==> config.mk <==
export PLATFORM = asap7
export DESIGN_NAME = id_ex_stage
export DESIGN_NICKNAME = d
export VERILOG_FILES = /design/src/rtl/id_ex_stage_pkg.sv /design/src/rtl/id_ex_stage_fwd_unit.sv /design/src/rtl/id_ex_stage.sv
export SDC_FILE = /design/constraint.sdc
export NUM_CORES = 1
export LEC_CHECK = 0
export BUFFER_PORTS_ARGS = -buffer_cell BUFx2_ASAP7_75t_R
export CORE_MARGIN = 0.5
export CORE_UTILIZATION = 38
export CORNER = BC
export CTS_CLUSTER_SIZE = 14
export DETAILED_ROUTE_END_ITERATION = 6
export MAX_ROUTING_LAYER = M5
export REMOVE_ABC_BUFFERS = 1
export SLEW_MARGIN = 10
export SYNTH_ARGS = -nofsm -noshare
export SYNTH_HDL_FRONTEND = slang
export SYNTH_SLANG_ARGS = --single-unit
==> constraint.sdc <==
# times in ps, capacitances in fF
create_clock -name clk -period 420 [get_ports clk]
set_input_delay 84 -clock clk [delete_from_list [all_inputs] [get_ports clk]]
set_output_delay 84 -clock clk [all_outputs]
set_load 2 [all_outputs]
==> src/rtl/id_ex_stage_pkg.sv <==
// Shared ID/EX definitions: ALU op encodings, operand-select codes and the
// control bundle carried through the ID/EX register.
package id_ex_stage_pkg;

  localparam int unsigned ALU_OP_W = 4;
  localparam int unsigned A_SEL_W  = 2;

  typedef enum logic [ALU_OP_W-1:0] {
    ALU_ADD  = 4'd0,
    ALU_SUB  = 4'd1,
    ALU_SLL  = 4'd2,
    ALU_SLT  = 4'd3,
    ALU_SLTU = 4'd4,
    ALU_XOR  = 4'd5,
    ALU_SRL  = 4'd6,
    ALU_SRA  = 4'd7,
    ALU_OR   = 4'd8,
    ALU_AND  = 4'd9
  } alu_op_e;

  typedef enum logic [A_SEL_W-1:0] {
    A_SEL_RS1  = 2'd0,
    A_SEL_PC   = 2'd1,
    A_SEL_ZERO = 2'd2,
    A_SEL_RSVD = 2'd3
  } a_sel_e;

  typedef enum logic {
    B_SEL_RS2 = 1'b0,
    B_SEL_IMM = 1'b1
  } b_sel_e;

  typedef struct packed {
    logic [ALU_OP_W-1:0] alu_op;
    logic [A_SEL_W-1:0]  a_sel;
    logic                b_sel;
    logic                reg_we;
    logic                mem_re;
    logic                mem_we;
  } id_ex_ctrl_t;

endpackage

==> src/rtl/id_ex_stage_fwd_unit.sv <==
// Per-operand bypass select: MEM beats WB beats the stored value; x0 is
// always zero. Flags a MEM-stage load that this operand still waits on.
module id_ex_stage_fwd_unit #(
  parameter int unsigned XLEN = 32,
  parameter int unsigned RA_W = 5
) (
  input  logic [RA_W-1:0] rs,
  input  logic            used,
  input  logic [XLEN-1:0] stored,
  input  logic [RA_W-1:0] mem_rd,
  input  logic            mem_reg_we,
  input  logic            mem_mem_re,
  input  logic [XLEN-1:0] mem_result,
  input  logic [RA_W-1:0] wb_rd,
  input  logic            wb_reg_we,
  input  logic [XLEN-1:0] wb_result,
  output logic [XLEN-1:0] value_c,
  output logic            pending_c
);

  logic rs_zero;

  always_comb begin
    rs_zero   = (rs == RA_W'(0));
    value_c   = stored;
    pending_c = used && !rs_zero && mem_reg_we && mem_mem_re && (mem_rd == rs);
    if (rs_zero) begin
      value_c = '0;
    end else if (mem_reg_we && !mem_mem_re && (mem_rd == rs)) begin
      value_c = mem_result;
    end else if (wb_reg_we && (wb_rd == rs)) begin
      value_c = wb_result;
    end
  end

endmodule

==> src/rtl/id_ex_stage.sv <==
// ID/EX pipeline register: captures decoded instructions, forwards from
// MEM/WB, inserts load-use bubbles and drives ALU operands to EX.
module id_ex_stage
  import id_ex_stage_pkg::*;
#(
  parameter int unsigned     XLEN     = 32,
  parameter int unsigned     RA_W     = 5,
  parameter logic [XLEN-1:0] RESET_PC = 32'h0000_0000
) (
  input  logic            clk,
  input  logic            rst_n,
  input  logic            flush,
  input  logic            id_valid,
  output logic            id_ready,
  input  logic [XLEN-1:0] id_pc,
  input  logic [XLEN-1:0] id_rs1_data,
  input  logic [XLEN-1:0] id_rs2_data,
  input  logic [XLEN-1:0] id_imm,
  input  logic [RA_W-1:0] id_rs1,
  input  logic [RA_W-1:0] id_rs2,
  input  logic [RA_W-1:0] id_rd,
  input  logic [3:0]      id_alu_op,
  input  logic [1:0]      id_a_sel,
  input  logic            id_b_sel,
  input  logic            id_reg_we,
  input  logic            id_mem_re,
  input  logic            id_mem_we,
  input  logic [RA_W-1:0] mem_rd,
  input  logic            mem_reg_we,
  input  logic            mem_mem_re,
  input  logic [XLEN-1:0] mem_result,
  input  logic [RA_W-1:0] wb_rd,
  input  logic            wb_reg_we,
  input  logic [XLEN-1:0] wb_result,
  input  logic            ex_ready,
  output logic            ex_valid,
  output logic [XLEN-1:0] alu_a,
  output logic [XLEN-1:0] alu_b,
  output logic [3:0]      alu_op,
  output logic [XLEN-1:0] ex_store_data,
  output logic [XLEN-1:0] ex_pc,
  output logic [RA_W-1:0] ex_rd,
  output logic            ex_reg_we,
  output logic            ex_mem_re,
  output logic            ex_mem_we
);

  logic            valid_q,    valid_d;
  logic [XLEN-1:0] pc_q,       pc_d;
  logic [XLEN-1:0] rs1_data_q, rs1_data_d;
  logic [XLEN-1:0] rs2_data_q, rs2_data_d;
  logic [XLEN-1:0] imm_q,      imm_d;
  logic [RA_W-1:0] rs1_q,      rs1_d;
  logic [RA_W-1:0] rs2_q,      rs2_d;
  logic [RA_W-1:0] rd_q,       rd_d;
  id_ex_ctrl_t     ctrl_q,     ctrl_d;

  logic [XLEN-1:0] fwd_rs1, fwd_rs2;
  logic            pend_rs1, pend_rs2;
  logic            rs1_used, rs2_used;
  logic            ex_fire, slot_free, load_use;

  assign rs1_used = (ctrl_q.a_sel == A_SEL_RS1);
  assign rs2_used = (ctrl_q.b_sel == B_SEL_RS2) || ctrl_q.mem_we;

  id_ex_stage_fwd_unit #(.XLEN(XLEN), .RA_W(RA_W)) u_fwd_rs1 (
    .rs(rs1_q), .used(rs1_used), .stored(rs1_data_q),
    .mem_rd(mem_rd), .mem_reg_we(mem_reg_we), .mem_mem_re(mem_mem_re),
    .mem_result(mem_result), .wb_rd(wb_rd), .wb_reg_we(wb_reg_we),
    .wb_result(wb_result), .value_c(fwd_rs1), .pending_c(pend_rs1)
  );

  id_ex_stage_fwd_unit #(.XLEN(XLEN), .RA_W(RA_W)) u_fwd_rs2 (
    .rs(rs2_q), .used(rs2_used), .stored(rs2_data_q),
    .mem_rd(mem_rd), .mem_reg_we(mem_reg_we), .mem_mem_re(mem_mem_re),
    .mem_result(mem_result), .wb_rd(wb_rd), .wb_reg_we(wb_reg_we),
    .wb_result(wb_result), .value_c(fwd_rs2), .pending_c(pend_rs2)
  );

  // Handshake: the slot frees when empty or when EX takes the instruction.
  always_comb begin
    ex_valid  = valid_q && !(pend_rs1 || pend_rs2);
    ex_fire   = ex_valid && ex_ready;
    slot_free = !valid_q || ex_fire;
    load_use  = valid_q && ctrl_q.mem_re && (rd_q != RA_W'(0)) && ctrl_q.reg_we &&
                id_valid && ((id_rs1 == rd_q) || (id_rs2 == rd_q));
    id_ready  = slot_free && !load_use && !flush;
  end

  always_comb begin
    valid_d    = valid_q;
    pc_d       = pc_q;
    rs1_data_d = rs1_data_q;
    rs2_data_d = rs2_data_q;
    imm_d      = imm_q;
    rs1_d      = rs1_q;
    rs2_d      = rs2_q;
    rd_d       = rd_q;
    ctrl_d     = ctrl_q;
    if (flush) begin
      valid_d = 1'b0;
    end else if (slot_free && load_use) begin
      valid_d = 1'b0;
      ctrl_d  = '0;
    end else if (slot_free) begin
      valid_d       = id_valid;
      pc_d          = id_pc;
      rs1_data_d    = id_rs1_data;
      rs2_data_d    = id_rs2_data;
      imm_d         = id_imm;
      rs1_d         = id_rs1;
      rs2_d         = id_rs2;
      rd_d          = id_rd;
      ctrl_d.alu_op = id_alu_op;
      ctrl_d.a_sel  = id_a_sel;
      ctrl_d.b_sel  = id_b_sel;
      ctrl_d.reg_we = id_reg_we;
      ctrl_d.mem_re = id_mem_re;
      ctrl_d.mem_we = id_mem_we;
    end else begin
      // Stalled: absorb producers retiring from MEM/WB before they leave.
      rs1_data_d = fwd_rs1;
      rs2_data_d = fwd_rs2;
    end
  end

  always_ff @(posedge clk or negedge rst_n) begin
    if (!rst_n) begin
      valid_q    <= 1'b0;
      pc_q       <= RESET_PC;
      rs1_data_q <= '0;
      rs2_data_q <= '0;
      imm_q      <= '0;
      rs1_q      <= '0;
      rs2_q      <= '0;
      rd_q       <= '0;
      ctrl_q     <= '0;
    end else begin
      valid_q    <= valid_d;
      pc_q       <= pc_d;
      rs1_data_q <= rs1_data_d;
      rs2_data_q <= rs2_data_d;
      imm_q      <= imm_d;
      rs1_q      <= rs1_d;
      rs2_q      <= rs2_d;
      rd_q       <= rd_d;
      ctrl_q     <= ctrl_d;
    end
  end

  always_comb begin
    case (ctrl_q.a_sel)
      A_SEL_RS1: alu_a = fwd_rs1;
      A_SEL_PC:  alu_a = pc_q;
      default:   alu_a = '0;
    endcase
    alu_b = (ctrl_q.b_sel == B_SEL_IMM) ? imm_q : fwd_rs2;
  end

  assign ex_store_data = fwd_rs2;
  assign alu_op        = ctrl_q.alu_op;
  assign ex_pc         = pc_q;
  assign ex_rd         = rd_q;
  assign ex_reg_we     = ctrl_q.reg_we;
  assign ex_mem_re     = ctrl_q.mem_re;
  assign ex_mem_we     = ctrl_q.mem_we;

endmodule

==> asap7_excerpts/config.mk <==
# Excerpt of asap7/config.mk
# The design's config.mk overrides what is set with ?=.
export DONT_USE_CELLS          = *x1p*_ASAP7* *xp*_ASAP7*
export DONT_USE_CELLS          += SDF* ICG*
export PLACE_DENSITY ?= 0.60
export MIN_ROUTING_LAYER       ?= M2
export MIN_CLK_ROUTING_LAYER   ?= M4
export MAX_ROUTING_LAYER       ?= M7
==> asap7_excerpts/tech.lef <==
# Excerpt of asap7/lef/asap7_tech_1x_201209.lef
LAYER M1
  TYPE ROUTING ;
  DIRECTION VERTICAL ;
  PITCH 0.036 ;
  WIDTH 0.018 ;
END M1
LAYER M2
  TYPE ROUTING ;
  DIRECTION HORIZONTAL ;
  WIDTH 0.018 ;
  PITCH 0.045 0.036 ;
END M2
LAYER M3
  TYPE ROUTING ;
  DIRECTION VERTICAL ;
  PITCH 0.036 ;
  WIDTH 0.018 ;
END M3
LAYER M4
  TYPE ROUTING ;
  DIRECTION HORIZONTAL ;
  PITCH 0.048 ;
  WIDTH 0.024 ;
END M4
LAYER M5
  TYPE ROUTING ;
  DIRECTION VERTICAL ;
  PITCH 0.048 ;
  WIDTH 0.024 ;
END M5
LAYER M6
  TYPE ROUTING ;
  DIRECTION HORIZONTAL ;
  PITCH 0.064 ;
  WIDTH 0.032 ;
END M6
LAYER M7
  TYPE ROUTING ;
  DIRECTION VERTICAL ;
  PITCH 0.064 ;
  WIDTH 0.032 ;
  TYPE ROUTING ;
  DIRECTION VERTICAL ;
END M7
# Excerpt of asap7/lef/asap7sc7p5t_28_R_1x_220121a.lef
SITE asap7sc7p5t
  CLASS CORE ;
  SIZE 0.054 BY 0.270 ;
END asap7sc7p5t
==> asap7_excerpts/setRC.tcl <==
# Excerpt of asap7/setRC.tcl
# Resistance in kohm and capacitance in fF, per um of wire. Final timing uses extracted values instead.
set_layer_rc -layer M2 -resistance 4.62311E-02 -capacitance 1.84542E-01
set_layer_rc -layer M3 -resistance 3.63251E-02 -capacitance 1.53955E-01
set_layer_rc -layer M4 -resistance 2.03083E-02 -capacitance 1.89434E-01
set_layer_rc -layer M5 -resistance 1.93005E-02 -capacitance 1.71593E-01
set_layer_rc -layer M6 -resistance 1.18619E-02 -capacitance 1.76146E-01
set_layer_rc -layer M7 -resistance 1.25311E-02 -capacitance 1.47030E-01
set_wire_rc -signal -resistance 3.23151E-02 -capacitance 1.73323E-01
set_wire_rc -clock -resistance 5.13971E-02 -capacitance 1.44549E-01
==> asap7_excerpts/cells.lib <==
/* Parts of the Liberty data used for synthesis and timing (excerpt, values as in the source). It
   holds, for a selection of cell families, the type with the most total area after synthesis of the
   first run. Some cells of the worst setup path after synthesis of the first run are included.
   Delay tables are given for some arcs of that path, cut to the rows and columns near its slews and
   loads. Further tables are examples, with their first few index points only. Units and nominal
   conditions, the same in each file, are given once. Other cells, attributes and tables are
   omitted. */
/* asap7/lib/NLDM/asap7sc7p5t_AO_RVT_FF_nldm_211120.lib.gz */
library (asap7sc7p5t_AO_RVT_FF_nldm_211120) {
  delay_model : table_lookup;
  capacitive_load_unit (1,ff);
  leakage_power_unit : "1pW";
  time_unit : "1ps";
  voltage_unit : "1V";
  nom_temperature : 0;
  nom_voltage : 0.77;
  operating_conditions (PVT_0P77V_0C) {
    process : 1;
    temperature : 0;
    voltage : 0.77;
  }
  cell (AO21x2_ASAP7_75t_R) {
    area : 0.10206;
    leakage_power () {
      value : 117.924;
    }
    pin (Y) {
      direction : output;
      function : "(A1 * A2) + (B)";
      max_capacitance : 92.16;
    }
    pin (A1) {
      direction : input;
      capacitance : 0.619635;
    }
    pin (A2) {
      direction : input;
      capacitance : 0.635558;
    }
    pin (B) {
      direction : input;
      capacitance : 0.635811;
    }
  }
}
/* asap7/lib/NLDM/asap7sc7p5t_INVBUF_RVT_FF_nldm_220122.lib.gz */
library (asap7sc7p5t_INVBUF_RVT_FF_nldm_211120) {
  lu_table_template (delay_template_7x7_x1) {
    variable_1 : input_net_transition;
    variable_2 : total_output_net_capacitance;
  }
  cell (BUFx2_ASAP7_75t_R) {
    area : 0.0729;
    leakage_power () {
      value : 86.9786;
    }
    pin (Y) {
      direction : output;
      function : "A";
      max_capacitance : 92.16;
    }
    pin (A) {
      direction : input;
      capacitance : 0.577042;
    }
  }
  cell (BUFx6f_ASAP7_75t_R) {
    area : 0.1458;
    pin (Y) {
      direction : output;
      function : "A";
      max_capacitance : 184.32;
      timing () {
        related_pin : "A";
        timing_sense : positive_unate;
        timing_type : combinational;
        cell_rise (delay_template_7x7_x1) {
          index_1 ("20, 40");
          index_2 ("5.76, 11.52");
          values ( \
            "17.0001, 19.9247", \
            "20.5212, 23.5191" \
          );
        }
      }
    }
    pin (A) {
      direction : input;
      capacitance : 1.33316;
    }
  }
  cell (INVx1_ASAP7_75t_R) {
    area : 0.04374;
    pin (Y) {
      direction : output;
      function : "!A";
      max_capacitance : 46.08;
      timing () {
        related_pin : "A";
        timing_sense : negative_unate;
        timing_type : combinational;
        cell_fall (delay_template_7x7_x1) {
          index_1 ("10, 20, 40");
          index_2 ("0.72, 1.44, 2.88");
          values ( \
            "5.91043, 7.93671, 11.3697", \
            "7.4414, 10.1602, 14.3589", \
            "9.35102, 13.0167, 18.6943" \
          );
        }
      }
    }
    pin (A) {
      direction : input;
      capacitance : 0.683716;
    }
  }
}
/* asap7/lib/NLDM/asap7sc7p5t_OA_RVT_FF_nldm_211120.lib.gz */
library (asap7sc7p5t_OA_RVT_FF_nldm_211120) {
  power_lut_template (power_template_7x7_x1) {
    variable_1 : input_transition_time;
    variable_2 : total_output_net_capacitance;
  }
  cell (OA31x2_ASAP7_75t_R) {
    area : 0.2187;
    leakage_power () {
      value : 137.086;
    }
    pin (Y) {
      direction : output;
      function : "(A1 * B1) + (A2 * B1) + (A3 * B1)";
      max_capacitance : 92.16;
      internal_power () {
        related_pin : "B1";
        when : "(!A1 * !A2 * A3)";
        rise_power (power_template_7x7_x1) {
          index_1 ("5, 10, 20");
          index_2 ("1.44, 2.88");
          values ( \
            "0.226147, 0.233263", \
            "0.22243, 0.229426", \
            "0.219281, 0.224252" \
          );
        }
      }
    }
    pin (A1) {
      direction : input;
      capacitance : 0.976859;
    }
    pin (A2) {
      direction : input;
      capacitance : 0.981166;
    }
    pin (A3) {
      direction : input;
      capacitance : 1.15869;
    }
    pin (B1) {
      direction : input;
      capacitance : 0.556164;
    }
  }
}
/* asap7/lib/NLDM/asap7sc7p5t_SIMPLE_RVT_FF_nldm_211120.lib.gz */
library (asap7sc7p5t_SIMPLE_RVT_FF_nldm_250407) {
  lu_table_template (delay_template_7x7) {
    variable_1 : input_net_transition;
    variable_2 : total_output_net_capacitance;
  }
  cell (AND2x2_ASAP7_75t_R) {
    area : 0.08748;
    cell_leakage_power : 91.3895;
    leakage_power () {
      value : 91.3895;
    }
    pin (Y) {
      direction : output;
      function : "(A * B)";
      max_capacitance : 92.16;
    }
    pin (A) {
      direction : input;
      capacitance : 0.565527;
    }
    pin (B) {
      direction : input;
      capacitance : 0.577011;
    }
  }
  cell (NAND2x2_ASAP7_75t_R) {
    area : 0.1458;
    pin (Y) {
      direction : output;
      function : "(!A) + (!B)";
      max_capacitance : 92.16;
      timing () {
        related_pin : "A";
        timing_sense : negative_unate;
        timing_type : combinational;
        cell_rise (delay_template_7x7) {
          index_1 ("5, 10");
          index_2 ("2.88, 5.76, 11.52");
          values ( \
            "9.71987, 13.6363, 21.3366", \
            "11.3785, 15.3199, 23.0438" \
          );
        }
      }
    }
    pin (A) {
      direction : input;
      capacitance : 2.09909;
    }
    pin (B) {
      direction : input;
      capacitance : 2.22176;
    }
  }
  cell (OR5x1_ASAP7_75t_R) {
    area : 0.11664;
    pin (Y) {
      direction : output;
      function : "(A) + (B) + (C) + (D) + (E)";
      max_capacitance : 46.08;
      timing () {
        related_pin : "B";
        timing_sense : positive_unate;
        timing_type : combinational;
        cell_fall (delay_template_7x7) {
          index_1 ("5, 10");
          index_2 ("0.72, 1.44, 2.88");
          values ( \
            "27.619, 30.7983, 35.9428", \
            "28.5754, 31.7457, 36.8997" \
          );
        }
      }
    }
    pin (A) {
      direction : input;
      capacitance : 0.56734;
    }
    pin (B) {
      direction : input;
      capacitance : 0.522478;
    }
    pin (C) {
      direction : input;
      capacitance : 0.520474;
    }
    pin (D) {
      direction : input;
      capacitance : 0.52088;
    }
    pin (E) {
      direction : input;
      capacitance : 0.561649;
    }
  }
}
/* asap7/lib/NLDM/asap7sc7p5t_SEQ_RVT_FF_nldm_220123.lib */
library (asap7sc7p5t_SEQ_RVT_FF_nldm_220123) {
  power_lut_template (passive_power_template_7x1) {
    variable_1 : input_transition_time;
  }
  cell (DFFASRHQNx1_ASAP7_75t_R) {
    area : 0.37908;
    leakage_power () {
      value : 190.671;
    }
    pin (QN) {
      direction : output;
      function : "IQN";
      max_capacitance : 46.08;
    }
    pin (CLK) {
      direction : input;
      capacitance : 0.503152;
      internal_power () {
        when : "(!D * !RESETN * !SETN * !QN)";
        rise_power (passive_power_template_7x1) {
          index_1 ("5, 10, 20");
          values ( \
            "0.3345, 0.32966, 0.324972" \
          );
        }
      }
    }
    pin (D) {
      direction : input;
      capacitance : 0.623429;
    }
    pin (RESETN) {
      direction : input;
      capacitance : 0.802909;
    }
    pin (SETN) {
      direction : input;
      capacitance : 1.16446;
    }
    ff (IQN,IQNN) {
      clear : "!SETN";
      clocked_on : "CLK";
      next_state : "!D";
      preset : "!RESETN";
    }
  }
}
[Yosys cells after proc, flatten, opt, wreduce, memory -nomap -nowiden]
Cells that the tools add are included.
Word-level totals
  register bits after elaboration: 154
  bits in latches: 0
  memory bits (writable): 0
  ROM bits: 0
  bits of input ports: 235
  memories: 0
Operators by class
  add/subtract/negate cells: 0
  multipliers: 0
  div/mod/pow operators: 0
  $lt $le $gt $ge: 0
  equal/unequal tests: 7
  shift operators: 0
  mux-type cells: 15
  bitwise logic cells: 3
  reduce and logical (&&, ||, !) cells: 43
Operators with widths (count)
  $mux 32: 9
  $pmux 32 s2: 1
  $eq 5x5->1: 6
  $logic_and 1x1->1: 23
  $mux 10: 2
  $logic_not 5->1: 2
  $logic_not 1->1: 7
  $reduce_bool 5->1: 1
  $logic_or 1x1->1: 4
  $reduce_and 2->1: 2
  $mux 1: 3
  $not 1->1: 3
  $reduce_and 3->1: 1
  $reduce_bool 3->1: 1
  $eq 2x1->1 const B: 1
  $logic_not 2->1: 1
  $reduce_bool 2->1: 1

[Longest topological paths before layout]
Gate-level depths: netlist of the first run.
  word-level depth: 14
  gate-level depth with buffers: 10
  mapped depth without buffers: 6

[Hierarchy]
Synthesis of the first run repeated with hierarchy kept, for this count alone.
Second synthesis, totals
  cells, all modules: 1346
  area total of the unflattened synthesis: 166.985 µm²
By module, submodules not included
  id_ex_stage: times used 1, cells an instance 1060, area each 134.092 µm², sequential area each 58.378 µm²
  id_ex_stage_fwd_unit: times used 2, cells an instance 143, area each 16.446 µm², sequential area each 0.000 µm²

[Least setup slack after synthesis of the first run]
OpenSTA, ideal clock, no wires.
  kind: input port to output port
  start point: input mem_rd[3]
  end point: output id_ready
  arrival: 262.3 ps
  setup slack: 73.7 ps
  stages on the path: 9
  buffers on the path: 3
  path through: XNOR2x2 OR5x1 BUFx3 OA21x2 AO21x1 BUFx6f NAND2x2 BUFx6f INVx1
On the way
  longest elaborated chain between the ends: 9
  elaborated cells between the ends (all ways): 11
Ends and longest elaborated chain
  start, declared: line id_ex_stage.sv:28  | input logic [RA_W-1:0] mem_rd,
  $eq 5x5->1: line id_ex_stage_fwd_unit.sv:26  | pending_c = used && !rs_zero && mem_reg_we && mem_mem_re && (mem_rd == rs);
  $logic_and 1x1->1: line id_ex_stage_fwd_unit.sv:26
  $logic_or 1x1->1 *: line id_ex_stage.sv:82  | ex_valid = valid_q && !(pend_rs1 || pend_rs2);
  $logic_not 1->1 *: line id_ex_stage.sv:82
  $logic_and 1x1->1 *: line id_ex_stage.sv:82
  $logic_and 1x1->1 *: line id_ex_stage.sv:83  | ex_fire = ex_valid && ex_ready;
  $logic_or 1x1->1 *: line id_ex_stage.sv:84  | slot_free = !valid_q || ex_fire;
  $logic_and 1x1->1 * (2 in series): line id_ex_stage.sv:87  | id_ready = slot_free && !load_use && !flush;
  end, declared: line id_ex_stage.sv:14  | output logic id_ready,
Mark *: on every way between the ends. The rest lies on a longest branch, timed or not.

[Final worst setup path of the first run]
  start point: register rs1_q[0]
  end point: output alu_a[22]
On the way
  longest elaborated chain between the ends: 6
  elaborated cells between the ends (all ways): 9
Ends and longest elaborated chain
  start, declared: line id_ex_stage.sv:53  | logic [RA_W-1:0] rs1_q, rs1_d;
  start signal, assigned: line id_ex_stage.sv:144  | rs1_q <= rs1_d;
  $eq 5x5->1: line id_ex_stage_fwd_unit.sv:31  | end else if (wb_reg_we && (wb_rd == rs)) begin
  $logic_and 1x1->1: line id_ex_stage_fwd_unit.sv:31
  $mux 32: line id_ex_stage_fwd_unit.sv:31
  $mux 32: line id_ex_stage_fwd_unit.sv:29  | end else if (mem_reg_we && !mem_mem_re && (mem_rd == rs)) begin
  $mux 32 *: line id_ex_stage_fwd_unit.sv:27  | if (rs_zero) begin
  $pmux 32 s2 *: line id_ex_stage.sv:152  | case (ctrl_q.a_sel)
  end, declared: line id_ex_stage.sv:37  | output logic [XLEN-1:0] alu_a,
Marks and branches as above.

[Cells and area after synthesis of the first run, for the excerpt's cell types]
Instances and area
  DFFASRHQNx1: count 154, total area 58.378 µm²
  OA31x2: count 65, total area 14.216 µm²
  AND2x2: count 131, total area 11.460 µm²
  AO21x2: count 79, total area 8.063 µm²
  BUFx2: count 98, total area 7.144 µm²
  INVx1: count 129, total area 5.642 µm²
  BUFx6f: count 10, total area 1.458 µm²
  OR5x1: count 5, total area 0.583 µm²
  NAND2x2: count 1, total area 0.146 µm²
  other types (27): count 624, total area 64.225 µm²
  all cells: count 1296, total area 171.315 µm²

[Slew, load and delay along the worst setup path after synthesis of the first run]
OpenSTA, ideal clock, no wires.
Start of the path
  kind: input port to output port
  arrival at the input port: 84.0 ps
Arcs
  XNOR2x2: arc B->Y, edge in and out rise->fall, input slew 0.0 ps, output load 0.52 fF, cell delay 21.7 ps
  OR5x1: arc B->Y, edge in and out fall->fall, input slew 6.8 ps, output load 0.69 fF, cell delay 27.8 ps
  BUFx3: arc A->Y, edge in and out fall->fall, input slew 11.2 ps, output load 5.22 fF, cell delay 18.0 ps
  OA21x2: arc A1->Y, edge in and out fall->fall, input slew 11.9 ps, output load 3.58 fF, cell delay 22.0 ps
  AO21x1: arc A1->Y, edge in and out fall->fall, input slew 13.4 ps, output load 2.02 fF, cell delay 20.4 ps
  BUFx6f: arc A->Y, edge in and out fall->fall, input slew 13.6 ps, output load 7.23 fF, cell delay 16.8 ps
  NAND2x2: arc A->Y, edge in and out fall->rise, input slew 9.7 ps, output load 10.67 fF, cell delay 21.8 ps
  BUFx6f: arc A->Y, edge in and out rise->rise, input slew 37.1 ps, output load 6.40 fF, cell delay 20.3 ps
  INVx1: arc A->Y, edge in and out rise->fall, input slew 10.7 ps, output load 2.00 fF, cell delay 9.4 ps
At the end point
  arrival: 262.3 ps
  data required time: 336.0 ps
  setup slack: 73.7 ps

==> results of run 1 <==
[Yosys cell counts]
master | number | area [sq um]
BUFx3 | 48 | 4.20
OR2x2 | 4 | 0.350
AO22x1 | 1 | 0.131
XNOR2x1 | 3 | 0.525
OA222x2 | 2 | 0.350
OA211x2 | 64 | 7.46
OR5x1 | 5 | 0.583
OAI22x1 | 1 | 0.146
OAI21x1 | 1 | 0.117
OR3x1 | 33 | 2.89
AND3x1 | 111 | 9.71
OA31x2 | 65 | 14.2
AO31x2 | 1 | 0.233
OA21x2 | 35 | 3.57
NOR2x1 | 33 | 2.89
XNOR2x2 | 14 | 2.25
BUFx2 | 98 | 7.14
AND4x1 | 3 | 0.306
DFFASRHQNx1 | 154 | 58.4
BUFx6f | 10 | 1.46
XOR2x2 | 10 | 1.60
NOR3x1 | 3 | 0.481
AOI22x1 | 1 | 0.146
AO32x1 | 42 | 4.90
INVx1 | 129 | 5.64
NAND2x2 | 1 | 0.146
AO21x1 | 66 | 5.77
AO21x2 | 79 | 8.06
OR4x1 | 2 | 0.204
TIEHIx1 | 1 | 0.0437
AOI21x1 | 35 | 4.08
NAND2x1 | 72 | 6.30
AND5x2 | 1 | 0.292
AO221x1 | 33 | 4.81
AND2x2 | 131 | 11.5
AND5x1 | 4 | 0.467
[per-stage QoR]
step | total power, mW | instances
2_1_floorplan | 1.25 | 1293
3_5_place_dp | 1.50 | 1870
5_1_grt | 2.09 | 1906
4_1_cts | 2.03 | 1903
3_3_place_gp | 1.50 | 1870
6_report | 2.02 | 1906
[worst max-delay path, stage by stage, from the launching register on]
cell and delay, ps:
DFFASRHQNx1 54, INVx1 15, OA222x2 28, BUFx6f 17, BUFx6f 23, AND2x2 20
AO221x1 22, AO21x1 18, OA211x2 26, BUFx2 16
[final timing paths]
path                       slack (ps)  startpoint        endpoint
min reg2reg                        47   alu_op[3]       alu_op[3]
max in group asynchronous         283       rst_n  rs1_data_q[18]
max reg2reg                        52    rs2_q[4]  rs2_data_q[11]
min                                24       rst_n       imm_q[13]
min in group clk                   31   id_mem_we       ex_mem_we
max                                11    rs1_q[0]       alu_a[22]
[layer usage]
| layer | GRT usage [%] | vias to the layer above |
|---|---|---|
| M2 | 28.3 | 7993 |
| M6 | - | 0 |
| M7 | - | - |
| M4 | 5.10 | 250 |
| M1 | - | 5240 |
| M5 | 4.76 | 0 |
| M3 | 23.5 | 1136 |
[flip-flops by register name, summed over array words and instances (netlist names)]
signal and cells:
ex_rd 5, rs2_data_q 32, ex_mem_we 1, ex_mem_re 1, rs1_data_q 32, imm_q 32, valid_q 1, rs1_q 5
alu_op 4, ex_reg_we 1, ex_pc 32, rs2_q 5, ctrl_q 3
[layout make-up]
cell class / instances / share of cell area, %
Clock buffer: 23 / 1.99
Clock inverter: 9 / 0.366
Inverter: 129 / 2.72
Multi-Input combinational cell: 856 / 45.6
Sequential cell: 154 / 28.1
Tap cell: 156 / 2.19
Tie cell: 154 / 3.25
Timing Repair Buffer: 425 / 15.8
[power groups by stage]
| stage | logic (mW) | clock network [mW] | registers (mW) |
|---|---|---|---|
| floorplan | 0.613 | 0 | 0.633 |
| global route | 0.927 | 0.547 | 0.619 |
| CTS | 0.886 | 0.528 | 0.614 |
| finish | 0.889 | 0.518 | 0.614 |
| global placement | 0.879 | 0 | 0.623 |
| detailed placement | 0.881 | 0 | 0.624 |
[cells in the final DEF (no fill, tap or decap), types with 32 or more instances in the layout]
cell type    synthesis  final
AO32x1              42     42
NOR2x1              33     33
AOI21x1             35     35
TIEHIx1              1    154
AND2x2             131    131
AO21x2              79     80
NAND2x1             72     71
AO21x1              66     65
AND3x1             111    111
OR3x1               33     33
AO221x1             33     33
DFFASRHQNx1        154    154
INVx1              129    129
OA31x2              65     65
OA21x2              35     35
BUFx3               48     32
BUFx2               98    379
OA211x2             64     64
[what timing repair did]
action                     CTS  global route
pin swaps                    1            14
resized for setup            0             6
setup endpoints to repair   17            47
hold buffers                 0             0
setup buffers                1             3
[cells by family (layout without fill, tap and decap cells)]
group,Yosys count,after routing
AO/OA/AOI/OAI,426,426
XOR/XNOR,27,27
buffers and inverters,285,586
flip-flops,154,154
other,1,154
AND/OR/NAND/NOR,403,403
==> run_results.csv, run 1 <==
group,metric,value,unit
yosys,synth_comb_area_leader,"compound AO/OA/AOI/OAI gates",
final_layout,fin_util,46.5,%
setup_path,crit_path_start_kind,"flop",
detailed_routing,wire_per_inst,2.69,microns
detailed_routing,wl_m4,622,microns
outcome,status,"finished, final reports clean",
grt,grt_pass1_vias,13700,
yosys,avgSynthCellArea,0.132,sq um
final_layout,nNetsFinal,1972,
timing,min_period,409,ps
timing,tns,0,ps
timing,relSlewSlack,26.1,%
pwr,leakage,107,nW
timing,max_slew.worst_pin.slew,236,ps
die,die_w,22.2,microns
pwr,swShare,35.8,%
clock_network,cts_sinks,154,
timing,fin_ws,10.7,ps
detailed_routing,wl_m3,2340,microns
placed_design,placed_area,202,sq um
pwr,seq_power_share,30.4,%
setup_path,worstPathMaxFanout,18,
clock_network,cts-root-buf,"BUFx4",
pwr,pwr-share-comb,44.0,%
die,start_util,38.4,%
grt,track_usage,16.2,%
clock_network,cts_tree,"done",
pwr,clockPowerShare,25.6,%
timing,skew,3.88,ps
clock_network,htree_num_levels,4,
final_layout,areaGrowthSynthToFinish,21.1,%
clock_network,clkLatencyLatePin,66,ps
final_layout,register_area,58.4,sq um
timing,rsz0062_at_grt,"yes",
detailed_routing,drtIter0Drc,332,
yosys,ys_types,36,
detailed_routing,antenna_left,0,
final_layout,diodes,0,
yosys,synth_area,171,sq um
yosys,ys_ff_latch,154,
yosys,yosys.area_share.simple,21.1,%
pwr,peakVddDrop,4180,uV
die,die_h,22.2,microns
timing,setup_viol,0,
timing,finalMaxSlewViolations,0,
final_layout,multi_input_area,94.5,sq um
final_layout,drive_gt1_share,49.5,%
pwr,power_switching,724,uW
yosys,synth_fa_ha_area_share,0,%
detailed_routing,drcViolationCount,0,
detailed_routing,wl_m2,1890,microns
final_layout,stdcell_area,207,sq um
placed_design,place_ws,23.9,ps
run,timing.max_cap.violations,0,
detailed_routing,topRoutingLayerUsed,"M5",
timing,hold_violations,0,
detailed_routing,viasPerCell,7.67,
pwr,intPower,1.30,mW
die,num_io_pins,377,
detailed_routing,drtPass1Iterations,4,
setup_path,cp_data_arrival_time,325,ps
clock_network,clkTransAtPathRegs,13,ps
grt,grt_max_degree,155,
timing,fin_crit_sh,97.5,%
grt,grt_pass1_wl,7700,microns
yosys,synth-xor-area-share,2.55,%
detailed_routing,wl,5120,microns
die,rows,78,
die,core_area,446,sq um
detailed_routing,vias,14600,
clock_network,clockBufferDepth,2,
placed_design,gp_congestion,0.602,
setup_path,critPathKind,"reg2out",
setup_path,crit_required,336,ps
timing,timing.fmax,2.44,GHz
yosys,syn-instance-count,1296,
yosys,synth_compound_gate_area_share,31.5,%
clock_network,cts_buffers,17,
grt,grt_overflow,0,
setup_path,r2r_cells,8,
min_path,hold_class,"in2async",
pwr,power.density,9750,nW/um^2
final_layout,nFillCells,2388,
yosys,yosysSeqAreaShare,34.1,%
setup_path,worstSetupEndpointType,"primary output",
placed_design,port_buffers,376,
timing,finalHoldWorstSlack,24.4,ps
placed_design,hpwl,3600,microns
yosys,synth-warning-count,1,
die,dieArea,494,sq um
Power figures use the tool's default switching activity.
==> run 2, diff against run 1 <==
clock period = 520 ps   (was 420 ps; I/O delays follow)
==> run 2 against run 1 <==
Sequential power down 19%. Utilization down 0.37 points. Die area unchanged. Cell count down 0.84%. Clock skew up 0.68 ps. Via count up 0.39%. Global-route usage up 0.34 points. Largest cell class unchanged. Cell area down 0.79%. Critical path depth down 3. Critical endpoint is now alu_a[27]. Worst setup slack better by 43 ps. Highest routed layer unchanged.
==> run_results.csv, run 2 (synthesized netlist as in run 1, its figures left out) <==
group,metric,value,unit
outcome,status,"finished, final reports clean",
final_layout,layout_commonest_cell,"BUFx2",
grt,track_usage,16.6,%
setup_path,crit_required,416,ps
placed_design,hpwl,3530,microns
detailed_routing,wl,5270,microns
grt,grt_pass1_wl,7790,microns
clock_network,cts_tree,"done",
detailed_routing,wire_per_inst,2.79,microns
clock_network,postCtsHoldBufs,0,
timing,setup_viol,0,
setup_path,crit_path_start_kind,"flop",
die,start_util,38.4,%
detailed_routing,vias,14700,
grt,grt_max_degree,155,
clock_network,htree_num_levels,4,
die,die_w,22.2,microns
detailed_routing,wl_m4,606,microns
detailed_routing,viasPerCell,7.77,
timing,timing.fmax,2.14,GHz
timing,hold_violations,0,
die,dieArea,494,sq um
pwr,leakage,105,nW
clock_network,clkLatencyLatePin,68,ps
clock_network,postCtsSetupRepairBufs,0,
final_layout,layout_common_cells,"375 x BUFx2, 154 x DFFASRHQNx1, 154 x TIEHIx1",
min_path,hold_class,"reg2reg",
run,timing.max_cap.violations,0,
clock_network,cts_resized,0,
setup_path,worstPathMaxFanout,32,
clock_network,clockBufferDepth,2,
detailed_routing,drtIter0Drc,334,
min_path,hold_start,"alu_op[0]",
placed_design,gp_congestion,0.598,
timing,max_slew.worst_pin.slew,243,ps
final_layout,areaGrowthSynthToFinish,20.1,%
setup_path,r2r_start,"rs2_q[4]",
pwr,power.density,7970,nW/um^2
final_layout,nNetsFinal,1956,
clock_network,cts-root-buf,"BUFx4",
timing,finalMaxSlewViolations,0,
detailed_routing,wl_m2,1990,microns
final_layout,fin_util,46.2,%
setup_path,critPathKind,"reg2out",
die,rows,78,
timing,skew,4.56,ps
detailed_routing,wl_m3,2360,microns
timing,fin_crit_sh,89.7,%
detailed_routing,drcViolationCount,0,
die,num_io_pins,377,
detailed_routing,antenna_left,0,
setup_path,worstSetupEndpointType,"primary output",
die,core_area,446,sq um
setup_path,startpoint,"rs1_q[1]",
clock_network,clkTransAtPathRegs,13,ps
placed_design,dp_cells,1858,
clock_network,cts_buffers,17,
setup_path,cp_data_arrival_time,363,ps
pwr,peakVddDrop,4360,uV
timing,min_period,467,ps
final_layout,post_layout_nonfiller_instances,1890,
placed_design,port_buffers,376,
final_layout,diodes,0,
timing,rsz0062_at_grt,"no",
grt,grt_overflow,0,
final_layout,drive_gt1_share,49.0,%
detailed_routing,drtPass1Iterations,4,
timing,relSlewSlack,24.1,%
die,die_h,22.2,microns
grt,grt_pass1_vias,13700,
clock_network,cts_sinks,154,
-- run 2: where the power goes --
part | internal, mW | leakage (nW) | switching [mW]
Combinational | 0.366 | 82.5 | 0.345
Clock | 0.231 | 4.59 | 0.200
Sequential | 0.447 | 18.1 | 0.0496
Total | 1.04 | 105 | 0.595
-- run 2: metal layers --
metal	GRT usage (%)	part of all wire [%]	vias up
M6	-	0	0
M3	23.4	45	1136
M5	5.36	5.8	0
M1	-	-	5208
M7	-	0	-
M2	29.3	38	8099
M4	5.09	12	233
-- run 2: worst paths after layout --
path | end | slack [ps] | cells past startpoint
worst min register to register | alu_op[0] | 47 | 2
worst max-delay path | alu_a[27] | 53 | 6
worst max register to register | ctrl_q[4] | 155 | 8
worst min-delay path | alu_op[0] | 47 | 2
min in group asynchronous | rs2_data_q[14] | 55 | 1
max in group asynchronous | imm_q[21] | 329 | 2
-- run 2: stage by stage --
step	TNS [ps]	power [mW]	hold WS (ps)	cell area (sq um)	setup slack [ps]
finish	0	1.64	47.1	206	53.4
global route	0	1.70	41.5	206	40.3
CTS	0	1.65	45.0	206	52.5
global placement	0	1.21	46.7	200	84.9
floorplan	-23856	1.01	50.2	165	-305
detailed placement	0	1.21	46.7	200	86.0
-- run 2: cell type report --
class / count / area [sq um]
Fill cell: 2447 / 240
Tap cell: 156 / 4.55
Sequential cell: 154 / 58.4
Tie cell: 154 / 6.74
Clock buffer: 20 / 4.01
Clock inverter: 12 / 1.25
Inverter: 129 / 5.64
Timing Repair Buffer: 409 / 30.7
Multi-Input combinational cell: 856 / 94.5
-- run 2: worst max-delay path: stages, from the launching register on --
cell and delay (ps):
DFFASRHQNx1 57, INVx1 17, OR5x1 108, OA21x2 39
AO21x1 17, OA211x2 26, BUFx2 16
==> run 3, diff against run 2 <==
CELL_PAD_IN_SITES_DETAIL_PLACEMENT = 0   (was not set)
CELL_PAD_IN_SITES_GLOBAL_PLACEMENT = 1   (was not set)
PLACE_DENSITY_LB_ADDON = 0.1   (was not set)
==> run 3 against run 2 <==
Maximum frequency is 0.23% higher. Highest routed layer unchanged. Largest power group unchanged. Die area stayed put. Flip-flop and latch count stayed put. Clock skew is 0.91 ps higher. Clock power hardly changed. Largest cell class unchanged. Combinational power hardly changed. Wire length is 1.9% higher. Critical path type unchanged. Cell count hardly changed. Worst setup slack better by 1.1 ps. Cell area hardly changed. Power hardly changed. Sequential power hardly changed.
==> run_results.csv, run 3 (synthesized netlist as in run 1, its figures left out) <==
group,metric,value,unit
outcome,status,"finished, final reports clean",
timing,timing.fmax,2.15,GHz
clock_network,clkTransAtPathRegs,12,ps
setup_path,crit_required,416,ps
final_layout,nNetsFinal,1956,
final_layout,layout_common_cells,"377 x BUFx2, 154 x DFFASRHQNx1, 154 x TIEHIx1",
clock_network,clkLatencyLatePin,68,ps
pwr,clockPowerShare,26.1,%
detailed_routing,wl_m2,2060,microns
clock_network,cts_sinks,154,
pwr,power.total,1.64,mW
detailed_routing,drtPass1Iterations,4,
placed_design,port_buffers,376,
setup_path,critPathSlowestCell,"OR5x1",
pwr,power_switching,589,uW
detailed_routing,drtIter0Drc,367,
setup_path,cp_data_arrival_time,362,ps
detailed_routing,wl,5370,microns
detailed_routing,vias,14500,
timing,skew,5.47,ps
setup_path,worstPathMaxFanout,32,
die,core_area,446,sq um
pwr,leakage,105,nW
final_layout,diodes,0,
timing,hold_violations,0,
setup_path,max_stage_delay,105,ps
die,start_util,38.4,%
pwr,seq_power_share,30.4,%
clock_network,cts_resized,0,
setup_path,crit_chain,"INVx1, OR5x1, OA21x2, AO21x1, OA211x2, BUFx2",
grt,grt_pass1_vias,13500,
clock_network,htree_num_levels,4,
clock_network,clockBufferDepth,2,
setup_path,r2r_setup_slack,99,ps
final_layout,layout_commonest_cell,"BUFx2",
placed_design,hpwl,3580,microns
detailed_routing,viasPerCell,7.70,
final_layout,drive_gt1_share,48.9,%
clock_network,postCtsSetupRepairBufs,0,
final_layout,fin_util,46.1,%
placed_design,dp_cells,1858,
timing,fin_crit_sh,89.5,%
grt,grt_max_degree,155,
die,rows,78,
final_layout,multi_input_area,94.5,sq um
run,timing.max_cap.violations,0,
final_layout,register_area,58.4,sq um
final_layout,areaGrowthSynthToFinish,20.0,%
clock_network,postCtsHoldBufs,0,
setup_path,worstSetupEndpointType,"primary output",
grt,grt_overflow,0,
grt,grt_pass1_wl,7850,microns
timing,setup_viol,0,
setup_path,r2r_start,"ctrl_q[4]",
timing,min_period,466,ps
setup_path,critPathKind,"reg2out",
placed_design,gp_congestion,0.612,
grt,track_usage,16.8,%
die,die_h,22.2,microns
setup_path,path_depth,6,
die,die_w,22.2,microns
die,num_io_pins,377,
die,dieArea,494,sq um
timing,fin_ws,54.5,ps
detailed_routing,antenna_left,0,
setup_path,crit_family,"simple AND/OR/NAND/NOR gates",
placed_design,place_ws,85.9,ps
detailed_routing,wire_per_inst,2.84,microns
setup_path,startpoint,"rs1_q[1]",
pwr,intPower,1.05,mW
detailed_routing,wl_m4,592,microns
final_layout,nFillCells,2548,
timing,max_slew.worst_pin.slew,253,ps
setup_path,path_buf_inv,2,
detailed_routing,wl_m3,2400,microns
setup_path,crit_end,"alu_a[26]",
pwr,swShare,35.9,%
min_path,hold_class,"in2async",
final_layout,post_layout_nonfiller_instances,1889,
timing,rsz0062_at_grt,"no",
pwr,pwr-share-comb,43.5,%
pwr,peakVddDrop,3590,uV
setup_path,r2r_cells,8,
pwr,power.density,7980,nW/um^2
timing,finalHoldWorstSlack,44.3,ps
timing,finalMaxSlewViolations,0,
timing,relSlewSlack,20.9,%
clock_network,cts-root-buf,"BUFx4",
setup_path,r2r-end,"rs1_data_q[29]",
setup_path,crit_path_start_kind,"flop",
clock_network,cts_tree,"done",
clock_network,cts_buffers,17,
detailed_routing,drcViolationCount,0,
-- run 3: routing by layer --
layer	vias to the layer above	part of all wire, %	global-route usage, %
M1	5204	-	-
M2	7994	38	29.3
M3	1062	45	23.6
M4	277	11	5.70
M5	0	5.8	5.56
M6	0	0	-
M7	-	0	-
-- run 3: worst min-delay path by stage --
stage                             from   endpoint  depth (start not counted)
after floorplan               imm_q[0]   imm_q[0]                          2
after global placement       alu_op[0]  alu_op[0]                          2
after detailed placement     alu_op[3]  alu_op[3]                          2
after CTS                    id_reg_we  ex_reg_we                          2
after global routing      id_alu_op[0]  alu_op[0]                          2
final                            rst_n   ex_rd[1]                          1
-- run 3: stage by stage --
step | instance area (sq um) | TNS [ps]
final | 206 | 0
after CTS | 206 | 0
after global placement | 201 | 0
after detailed placement | 201 | 0
after floorplan | 165 | -23856
after global routing | 206 | 0
-- run 3: cell type report --
type                            count  share of cell area [%]
Multi-Input combinational cell    856                    45.9
Sequential cell                   154                    28.4
Timing Repair Buffer              409                    15.0
Tie cell                          154                    3.28
Inverter                          129                    2.74
Tap cell                          156                    2.21
Clock buffer                       22                    2.05
Clock inverter                      9                   0.369
-- run 3: power by group through the flow --
stage | combinational (mW) | clock [mW] | sequential, mW
after detailed placement | 0.712 | 0 | 0.506
final | 0.713 | 0.429 | 0.499
after global routing | 0.744 | 0.451 | 0.503
after CTS | 0.713 | 0.436 | 0.499
after floorplan | 0.495 | 0 | 0.511
after global placement | 0.710 | 0 | 0.506
